===== src/rtl/sseg_scan_ctrl.sv =====
// Time-multiplexed 8-digit seven-segment scan controller with once-per-frame shadow capture.
// Optional leading-zero blanking is enabled by defining LEADING_ZERO_BLANK_EN.
module sseg_scan_ctrl #(
    parameter int CLK_DIV_BITS = 17,
    parameter int N_DIGITS     = 8
) (
    input  logic        clk,
    input  logic        rst,
    input  logic        en,
    input  logic        freeze,
    input  logic [31:0] hexs,
    input  logic [7:0]  points,
    input  logic [7:0]  LEs,
    output logic [3:0]  D,
    output logic        point,
    output logic        LE,
    output logic [7:0]  AN,
    output logic        frame_done
);

    localparam logic [2:0] LAST_IDX = 3'(N_DIGITS - 1);
    // Anode bits belonging to real digits; the rest are forced dark.
    localparam logic [7:0] USED_AN  = 8'((16'd1 << N_DIGITS) - 16'd1);

    logic [CLK_DIV_BITS-1:0] presc_q, presc_d;
    logic [2:0]              idx_q, idx_d;
    logic [31:0]             sh_hex_q, sh_hex_d;
    logic [7:0]              sh_pt_q, sh_pt_d;
    logic [7:0]              sh_le_q, sh_le_d;
    logic                    frame_done_q, frame_done_d;
    logic                    tick;
    logic                    wrap;
    logic [7:0]              le_force;

    always_ff @(posedge clk or posedge rst) begin
        if (rst) begin
            presc_q      <= '0;
            idx_q        <= '0;
            sh_hex_q     <= '0;
            sh_pt_q      <= '0;
            sh_le_q      <= 8'hFF;
            frame_done_q <= 1'b0;
        end else begin
            presc_q      <= presc_d;
            idx_q        <= idx_d;
            sh_hex_q     <= sh_hex_d;
            sh_pt_q      <= sh_pt_d;
            sh_le_q      <= sh_le_d;
            frame_done_q <= frame_done_d;
        end
    end

    always_comb begin
        tick         = en && (&presc_q);
        wrap         = tick && (idx_q == LAST_IDX);
        presc_d      = presc_q;
        idx_d        = idx_q;
        sh_hex_d     = sh_hex_q;
        sh_pt_d      = sh_pt_q;
        sh_le_d      = sh_le_q;
        frame_done_d = wrap;
        if (en) begin
            presc_d = presc_q + 1'b1;
        end
        if (tick) begin
            idx_d = wrap ? 3'd0 : idx_q + 3'd1;
        end
        // Capture only at the frame boundary so a frame never mixes old and new data.
        if (wrap && !freeze) begin
            sh_hex_d = hexs;
            sh_pt_d  = points;
            sh_le_d  = LEs;
        end
    end

`ifdef LEADING_ZERO_BLANK_EN
    generate
        for (genvar gi = 0; gi < 8; gi++) begin : g_lzb
            if (gi == 0 || gi >= N_DIGITS) begin : g_never
                assign le_force[gi] = 1'b0;
            end else begin : g_check
                // Blank when this digit and everything to its left is a plain zero.
                assign le_force[gi] = (sh_hex_q[4*N_DIGITS-1:4*gi] == '0) &&
                                      (sh_pt_q[N_DIGITS-1:gi] == '0);
            end
        end
    endgenerate
`else
    assign le_force = '0;
`endif

    always_comb begin
        D          = sh_hex_q[{idx_q, 2'b00} +: 4];
        point      = sh_pt_q[idx_q];
        LE         = sh_le_q[idx_q] | le_force[idx_q];
        AN         = en ? (~(8'd1 << idx_q) | ~USED_AN) : 8'hFF;
        frame_done = frame_done_q;
    end

endmodule


===== config.mk =====
export PLATFORM = asap7
export DESIGN_NAME = sseg_scan_ctrl
export DESIGN_NICKNAME = d
export VERILOG_FILES = /design/src/rtl/sseg_scan_ctrl.sv
export SDC_FILE = /design/constraint.sdc
export NUM_CORES = 1
export LEC_CHECK = 0
export ABC_AREA = 1
export CAP_MARGIN = 20
export CORE_ASPECT_RATIO = 1.75
export CORE_MARGIN = 1.5
export CORE_UTILIZATION = 60
export CORNER = WC
export DETAILED_ROUTE_END_ITERATION = 8
export DONT_BUFFER_PORTS = 1
export MAX_ROUTING_LAYER = M5
export PLACE_DENSITY = 0.78
export SYNTH_ARGS = -nofsm -noshare
export SYNTH_HDL_FRONTEND = slang
export SYNTH_SLANG_ARGS = --single-unit

===== constraint.sdc =====
# times in ps, capacitances in fF
create_clock -name clk -period 1560 [get_ports clk]
set_clock_uncertainty 5 [all_clocks]
set_input_delay 312 -clock clk [delete_from_list [all_inputs] [get_ports clk]]
set_output_delay 312 -clock clk [all_outputs]
set_load 0.5 [all_outputs]

# [Yosys cells after proc, flatten, opt, wreduce, memory -nomap -nowiden]
# Memories as Yosys holds them, arrays and structs flattened.
# Cells that the tools add are included.
[classes] muxes=7 add_sub_neg=2 n_eq_ne=1 bitwise_logic=2 order_cmp=1 mul=0 n_div=0 shifts=2 reduce_logical=5
[op_table] op="$shiftx A32 B6 Y4" count=1
[op_table] op="$add A17 B1 Y17 const B" count=1
[op_table] op="$reduce_and A17 Y1" count=1
[op_table] op="$mux W8" count=1
[op_table] op="$not A8 Y8" count=1
[op_table] op="$shl A1 B3 Y8 const A" count=1
[op_table] op="$bmux W1 S3" count=2
[op_table] op="$lt A3 B4 Y1 const B" count=1
[op_table] op="$add A3 B1 Y3 const B" count=1
[op_table] op="$eq A3 B3 Y1 const B" count=1
[op_table] op="$logic_and A1 B1 Y1" count=3
[op_table] op="$mux W1" count=3
[op_table] op="$mux W3" count=1
[op_table] op="$logic_not A1 Y1" count=1
[op_table] op="$or A1 B1 Y1" count=1
[word_totals] out_inout_bits=15 ram_bits=0 latch_bits=0 mem_count=1 romBits=8 ff_bits=69 word_cells=27
[memory_table] memory="(no name shown)" words=8 word_bits=1 rd=1 rd_ports_with_merged_regs=0 wr=0 line="95" source="LE = sh_le_q[idx_q] | le_force[idx_q];"

# [Longest topological paths before layout]
# Gate-level depths: netlist (run 1).
[depth] depth_word=4 ltp_mapped=10 mapped_depth_nobuf=8

# [Worst setup path before layout (run 1)]
# Ideal clock, no wire load.
[synth_path] path_kind="input to output" start="input port en" end="output port AN[7]" cell_stages=3 path_slack_ps=855.3 t_arrival_ps=387.7 required_time_ps=1243.0 n_path_buf=0 path_cell_list="INVx4 > NOR2x2 > NAND2x2"
[synth_via] elab_chain_len=1
[synth_lines] item="from (decl)" line="9" source="input logic en,"
[synth_lines] item="$mux W8" line="96" source="AN = en ? (~(8'd1 << idx_q) | ~USED_AN) : 8'hFF;"
[synth_lines] item="to (decl)" line="17" source="output logic [7:0] AN,"
# Every way passes these cells.

# [Worst setup path in the final report (run 1)]
[layout_path] start="register idx_q[1]" end="output port D[1]"
[layout_via] elab_chain_len=1
[layout_lines] item="from (decl)" line="26" source="logic [2:0] idx_q, idx_d;"
[layout_lines] item="from (signal assigned)" line="45" source="idx_q <= idx_d;"
[layout_lines] item="$shiftx A32 B6 Y4" line="93" source="D = sh_hex_q[{idx_q, 2'b00} +: 4];"
[layout_lines] item="to (decl)" line="14" source="output logic [3:0] D,"
# Every way passes these cells.

==> reports/metrics.yaml, run 1 <==
track_usage: 0.1086
place_congestion: 0.5805
cts.path.max_buffers: 2
busiest_layer: "M2"
setup_ws_ps: 723.2
dieArea_um2: 179.9
period_needed_ps: 836.8
grt_max_degree: 50
hold_buffers: 0
swShare: 0.3382
cp-end-kind: "output port"
ys_seq_area_frac: 0.4091
worstPathArrival_ps: 520
crit_chain: "INVx1 > NOR2x1 > AO22x1 > NOR2x1 > AOI22x1"
clk_pin_slew_ps: 33
routed_via_density: 6.518
finalHoldViolCount: 0
crit_type: "register to output port"
cp_max_fo: 11
drive_gt1_frac: 0.1026
syn_inst: 435
die_x_um: 10.80
combPwrFrac: 0.242
syn_avg_cell_area_um2: 0.1470
grt_pass1_vias: 3741
cts_setup_buffers: 0
grt_util_m3: 0.1711
num-fill-cells: 569
ios: 67
ff2ff_setup_slack_ps: 906
post-place-ws_ps: 797.5
worstMarginPinSlew_ps: 283.7
cts_tree: "done"
ys_warn_count: 1
status: "completed"
nets: 544
cts_buffers: 9
finalInstanceArea_um2: 69.47
post_cts_resized: 0
crit_required_ps: 1243
holdCritPathClass: "register to register"
postPlaceCellArea_um2: 67.67
fp.dieH_um: 16.66
synth_cell_types: 29
start_kind: "register"
portBuffers: 0
start_util: 0.6090
grt-ovfl-total: 0
p_leak_uw: 0.5874
cts-htree-levels: 3
root_buffer: "BUFx4"
timing.final.crit_share: 0.5364
hold_slack_ps: 81.70
synth_area_um2: 63.93
powerDensity_mw_per_mm2: 1281
place.detailed.hpwl_um: 881.1
dr.pass1.iters: 2
drtIter0Drc: 44
slew_viol_final: 0
ir_drop_mv: 0.4815
p_int_uw: 58.30
seqPwrFrac: 0.424
grt_use_m4: 0.02831
vias: 3891
clkLatencyLatePin_ps: 90
cts.sinks: 69
drc: 0
crit_slowest_cell: "DFFASRHQNx1"
ant_nets: 0
setup_viol: 0
routedWlPerCell_um: 1.993
crit_path_max_incr_delay_ps: 157
power.total_uw: 88.98
fin_setup_tns_ps: 0
drv_cap: 0
synth-seq-cells: 69
crit_top_cell: "NOR2x1"
area_growth_pct: 8.666
wirelength_um: 1190
grt_pass1_wl_um: 1871
core_area_um2: 105.0
fmax_mhz: 1195
antenna_cells: 0
rsz0062_at_grt: "false"
slew-limit-headroom: 0.1134
rows: 50
final_cell_mix: "69 x NAND2x1, 69 x DFFASRHQNx1, 69 x TIEHIx1"
power.switching_uw: 30.09
pwr-share-clk: 0.334
m2_usage: 0.1720
## state kept, by name, indices dropped and copies added (netlist names)
name and flops:
sh_hex_q 32, presc_q 17, sh_le_q 8, sh_pt_q 8
idx_q 3, frame_done 1
## cells in the mapped netlist
| master | instances | area share |
|---|---|---|
| DFFASRHQNx1 | 69 | 0.41 |
| NAND2x1 | 69 | 0.094 |
| INVx1 | 67 | 0.046 |
| OAI21x1 | 53 | 0.097 |
| NAND3x1 | 51 | 0.13 |
| NOR2x1 | 23 | 0.031 |
| XOR2x2 | 14 | 0.035 |
| BUFx2 | 13 | 0.015 |
| AO22x1 | 12 | 0.025 |
| AND3x1 | 8 | 0.011 |
| BUFx3 | 8 | 0.011 |
| AND2x2 | 6 | 0.0082 |
| AOI221x1 | 6 | 0.019 |
| AOI22x1 | 6 | 0.014 |
| AOI21x1 | 5 | 0.0091 |
| BUFx6f | 4 | 0.0091 |
| NOR3x1 | 3 | 0.0075 |
| OR3x1 | 3 | 0.0041 |
| AO21x1 | 2 | 0.0027 |
| NOR2x2 | 2 | 0.0046 |
| OA21x2 | 2 | 0.0032 |
| OR4x1 | 2 | 0.0032 |
| BUFx12f | 1 | 0.0041 |
| BUFx4 | 1 | 0.0016 |
| INVx2 | 1 | 0.00091 |
| INVx4 | 1 | 0.0014 |
| NAND2x2 | 1 | 0.0023 |
| TIEHIx1 | 1 | 0.00068 |
| XNOR2x2 | 1 | 0.0025 |
## area by class of cell
class / count / area (um^2) / share of cell area
Tap cell: 100 / 2.916 / 0.04197
Clock buffer: 14 / 1.648 / 0.02371
Inverter: 69 / 3.135 / 0.04512
Sequential cell: 69 / 26.16 / 0.3765
Tie cell: 69 / 3.018 / 0.04344
Timing Repair Buffer: 5 / 0.3791 / 0.005456
Clock inverter: 2 / 0.1604 / 0.002308
Multi-Input combinational cell: 269 / 32.06 / 0.4615
## cell families after synthesis
logic type | synth area share
other | 0.0006842
and+or+nand+nor | 0.2946
xor gates and xnor gates | 0.03763
AOI/OAI and AO/OA | 0.1692
DFF | 0.4091
buffers and inverters | 0.08871
## critical path: cells and delay by family (launching register included)
kind	cells	cell delay, ps
AOI/OAI and AO/OA	2	90
buffers and inverters	1	62
DFF	1	157
and+or+nand+nor	2	118
## power groups by stage
stage          sequential [uW]  combinational [uW]  clock, uW
3_3_place_gp              38.5                21.2          0
5_1_grt                   38.1                22.7       31.3
2_1_floorplan             38.1                21.0          0
6_report                  37.7                21.6       29.7
4_1_cts                   37.8                21.7       29.9
3_5_place_dp              38.6                21.5          0
## metal layers
layer	wire length, um	vias up
M7	0	-
M6	0	0
M3	624	218
M5	67	0
M2	396	2170
M1	-	1441
M4	102	62
## per-stage QoR
stage | util | cells
global placement | 0.6446 | 581
finish | 0.6618 | 597
detailed placement | 0.6446 | 581
global route | 0.6618 | 597
CTS | 0.6618 | 597
floorplan | - | 503
## final timing paths
| kind | start | endpoint | depth (start not counted) |
|---|---|---|---|
| max | idx_q[1] | D[1] | 5 |
| max in group asynchronous | rst | sh_le_q[0] | 2 |
| max reg2reg | idx_q[1] | sh_hex_q[2] | 8 |
| min | presc_q[7] | presc_q[7] | 1 |
| min in group asynchronous | rst | sh_hex_q[22] | 1 |
| min reg2reg | presc_q[7] | presc_q[7] | 1 |
Power figures use the tool's default switching activity.
==> run 2, diff against run 1 <==
- clock period: 1560 -> 850 ps (I/O delays scaled with it)
==> reports/metrics.yaml, run 2 (same netlist as run 1, synthesis figures left out) <==
grt_pass1_vias: 3732
clkLatencyLatePin_ps: 91
swShare: 0.3317
period_needed_ps: 692.8
start_kind: "register"
num-fill-cells: 549
multi_input_area_um2: 32.06
status: "completed"
p_int_uw: 107.1
postPlaceCellArea_um2: 67.67
rows: 50
regMostFlops: "sh_hex_q"
cts.path.max_buffers: 2
setup_ws_ps: 157.2
m2Wirelength_um: 354
finalInstanceArea_um2: 69.39
holdCritPathClass: "input pin to register"
seqPwrFrac: 0.430
cts-htree-levels: 3
drv_cap: 0
crit_type: "register to output port"
core_area_um2: 105.0
vias: 3818
ir_drop_mv: 0.7521
drc: 0
grt_max_degree: 50
grt-ovfl-total: 0
drtIter0Drc: 78
regArea_um2: 26.16
timing.final.crit_share: 0.8151
wirelength_um: 1166
cts_setup_buffers: 0
slew-limit-headroom: 0.1452
post-place-ws_ps: 241.8
pwr-share-clk: 0.327
hold_buffers: 0
crit_path_max_incr_delay_ps: 152
portBuffers: 0
fin_setup_tns_ps: 0
combPwrFrac: 0.243
crit_required_ps: 675
power.switching_uw: 53.43
worstMarginPinSlew_ps: 273.5
grt_pass1_wl_um: 1841
min_to: "sh_pt_q[3]"
routed-wl-m3_um: 598
root_buffer: "BUFx4"
powerDensity_mw_per_mm2: 2321
whs_path_depth: 2
setup_viol: 0
cp-end-kind: "output port"
rr_startpoint: "idx_q[2]"
cts_tree: "done"
r2r_end: "sh_hex_q[12]"
track_usage: 0.1069
area_growth_pct: 8.530
fp.dieH_um: 16.66
dr.pass1.iters: 4
drive_gt1_frac: 0.1008
r2r_cells: 7
start_util: 0.6090
rsz0062_at_grt: "false"
antenna_cells: 0
clk_pin_slew_ps: 32
worstPathArrival_ps: 518
place_congestion: 0.5748
ff2ff_setup_slack_ps: 238
largest_register_ffs: 32
nets: 544
routedWlPerCell_um: 1.956
post_cts_resized: 0
routed_via_density: 6.406
cts_buffers: 9
crit_chain: "INVx1 > NOR2x1 > AO22x1 > NOR2x1 > AOI22x1"
ant_nets: 0
place.detailed.hpwl_um: 872.7
p_leak_uw: 0.5858
hp-start: "points[3]"
power.total_uw: 161.1
finalHoldViolCount: 0
top_regs: "sh_hex_q (32), presc_q (17)"
slew_viol_final: 0
dieArea_um2: 179.9
fmax_mhz: 1443
die_x_um: 10.80
final_cell_mix: "69 x NAND2x1, 69 x DFFASRHQNx1, 69 x TIEHIx1"
cp_max_fo: 13
crit_top_cell: "NOR2x1"
cts.sinks: 69
m4_length_um: 120
ios: 67
crit_slowest_cell: "DFFASRHQNx1"
run 2: worst max-delay path, delay by kind of cell (launching register included):
kind,cells,cell delay (ps)
and+or+nand+nor,2,124
AOI/OAI and AO/OA,2,89
DFF,1,152
buffers and inverters,1,60
run 2: how the worst max path moves through the flow:
stage,from,endpoint,cells past startpoint
2_1_floorplan,rst,sh_le_q[0],1
3_3_place_gp,idx_q[2],sh_hex_q[19],7
3_5_place_dp,idx_q[2],sh_hex_q[30],7
4_1_cts,idx_q[0],D[0],5
5_1_grt,idx_q[0],D[0],5
6_report,idx_q[0],D[0],5
run 2: final cells by class:
| class | instances | share of cell area |
|---|---|---|
| inverters | 69 | 0.04518 |
| tie cells | 69 | 0.04350 |
| multi-input cells | 269 | 0.4621 |
| repair buffers | 5 | 0.005463 |
| flip-flops and latches | 69 | 0.3770 |
| well taps | 100 | 0.04203 |
| clock buffers | 15 | 0.02480 |
run 2: power groups by stage:
stage               Combinational, uW  Sequential, uW  Clock (uW)
global route                     40.8            70.0        55.5
global placement                 38.5            70.4           0
detailed placement               39.0            70.8           0
finish                           39.2            69.2        52.7
floorplan                        38.1            69.8           0
CTS                              39.2            69.4        53.0
run 2: metal layers:
layer  part of all wire  GRT usage
M2                 0.30     0.1584
M3                 0.51     0.1630
M4                 0.10    0.03291
M5                0.079    0.04931
M6                    0          -
M7                    0          -
run 2: through the flow:
stage | utilization | hold WS (ps) | std cells
3_5_place_dp | 0.6446 | 84.21 | 581
2_1_floorplan | - | 78.33 | 503
4_1_cts | 0.6610 | 74.76 | 596
3_3_place_gp | 0.6446 | 81.34 | 581
5_1_grt | 0.6610 | 70.79 | 596
6_report | 0.6610 | 77.07 | 596
==> run 3, diff against run 2 <==
- clock period: 850 -> 645 ps (I/O delays scaled with it)
==> reports/metrics.yaml, run 3 (same netlist as run 1, synthesis figures left out) <==
status: "completed"
slew-limit-headroom: 0.3337
rr_startpoint: "idx_q[1]"
routedWlPerCell_um: 1.915
p_int_uw: 143.1
cp_max_fo: 14
cts.path.max_buffers: 2
powerDensity_mw_per_mm2: 3047
vias: 3806
fp.dieH_um: 16.66
hp-start: "hexs[10]"
finalInstanceArea_um2: 70.07
grt_pass1_wl_um: 1836
postPlaceCellArea_um2: 68.00
ios: 67
place_congestion: 0.6007
holdCritPathClass: "input pin to register"
crit_type: "register to output port"
rsz0062_at_grt: "false"
rows: 50
start_kind: "register"
track_usage: 0.1068
start_util: 0.6090
ant_nets: 0
finalHoldViolCount: 0
place.detailed.hpwl_um: 884.5
worstMarginPinSlew_ps: 213.2
ir_drop_mv: 1.150
setup_ws_ps: 30.34
portBuffers: 0
grt_max_degree: 50
dr.pass1.iters: 4
clkLatencyLatePin_ps: 90
timing.final.crit_share: 0.9530
wirelength_um: 1153
area_growth_pct: 9.601
root_buffer: "BUFx4"
swShare: 0.3267
cts-htree-levels: 3
pwr-share-clk: 0.333
r2r_cells: 9
drv_cap: 0
slew_viol_final: 0
worstPathArrival_ps: 481
num-fill-cells: 563
regMostFlops: "sh_hex_q"
p_leak_uw: 0.6012
combPwrFrac: 0.241
nets: 550
cts_tree: "done"
hold_buffers: 0
startpoint: "idx_q[1]"
power.switching_uw: 69.74
cts_buffers: 9
grt_pass1_vias: 3728
dieArea_um2: 179.9
setup_viol: 0
seqPwrFrac: 0.426
clk_pin_slew_ps: 33
cts.sinks: 69
whs_path_depth: 2
cp-end-kind: "output port"
fin_setup_tns_ps: 0
die_x_um: 10.80
utilization: 0.6675
grt-ovfl-total: 0
antenna_cells: 0
largest_register_ffs: 32
routed_via_density: 6.322
top_regs: "sh_hex_q (32), presc_q (17)"
core_area_um2: 105.0
final_cell_mix: "69 x NAND2x1, 69 x DFFASRHQNx1, 69 x TIEHIx1"
crit_required_ps: 511
period_needed_ps: 614.7
drtIter0Drc: 78
post-place-ws_ps: 117.1
fmax_mhz: 1627
drc: 0
drive_gt1_frac: 0.1135
==> run 3: cell types whose count changed in the layout (fill, tap and decap cells not counted) <==
cell,change
BUFx5,+1
BUFx10,-1
NOR2x2,+1
BUFx8,+2
NOR2x1,-1
BUFx6f,+1
BUFx2,+3
==> run 3: timing repair <==
action,4_1_cts,5_1_grt
setup endpoints to repair,0,6
resized for setup,0,1
setup buffers,0,3
==> run 3: worst paths after layout <==
check / endpoint / slack (ps)
worst max-delay path: D[3] / 30
worst min-delay path: sh_hex_q[10] / 35
worst max register to register: sh_hex_q[31] / 133
worst min register to register: presc_q[7] / 83
max in group asynchronous: presc_q[3] / 423
min in group asynchronous: presc_q[4] / 37
==> run 3: power groups by stage <==
stage               Combinational (uW)  Sequential, uW  Clock, uW
finish                            51.4            91.0       71.1
global route                      53.9            91.8       75.3
CTS                               51.7            91.1       71.9
detailed placement                51.4            93.0          0
global placement                  50.6            92.6          0
floorplan                         50.0            91.9          0
==> run 3: final cells by class <==
| cell class | instances | area [um^2] | area share |
|---|---|---|---|
| tie cells | 69 | 3.018 | 0.04307 |
| multi-input cells | 269 | 32.12 | 0.4584 |
| clock buffers | 15 | 1.793 | 0.02559 |
| inverters | 69 | 3.135 | 0.04474 |
| flip-flops and latches | 69 | 26.16 | 0.3733 |
| repair buffers | 11 | 0.9331 | 0.01332 |
| well taps | 100 | 2.916 | 0.04161 |
==> run 3: per-stage QoR <==
stage / hold WS [ps] / cells / power, uW
6_report: 35.44 / 602 / 213.5
3_3_place_gp: 81.11 / 584 / 143.2
2_1_floorplan: 78.33 / 503 / 141.9
5_1_grt: 29.19 / 602 / 221.1
3_5_place_dp: 83.95 / 584 / 144.3
4_1_cts: 32.94 / 599 / 214.6
==> run 3: metal layers <==
metal	vias to the layer above	part of all wire	GRT usage	wire, um
M1	1452	-	-	-
M2	2100	0.32	0.1536	364
M3	198	0.53	0.1726	614
M4	56	0.085	0.03061	98
M5	0	0.067	0.04328	77
M6	0	0	-	0
M7	-	0	-	0
==> run 3: worst max-delay path, stage by stage, from the launching register on <==
cell,delay (ps)
DFFASRHQNx1,131
BUFx2,57
NOR2x2,22
BUFx2,70
AO22x1,59
NOR2x1,21
AOI22x1,27
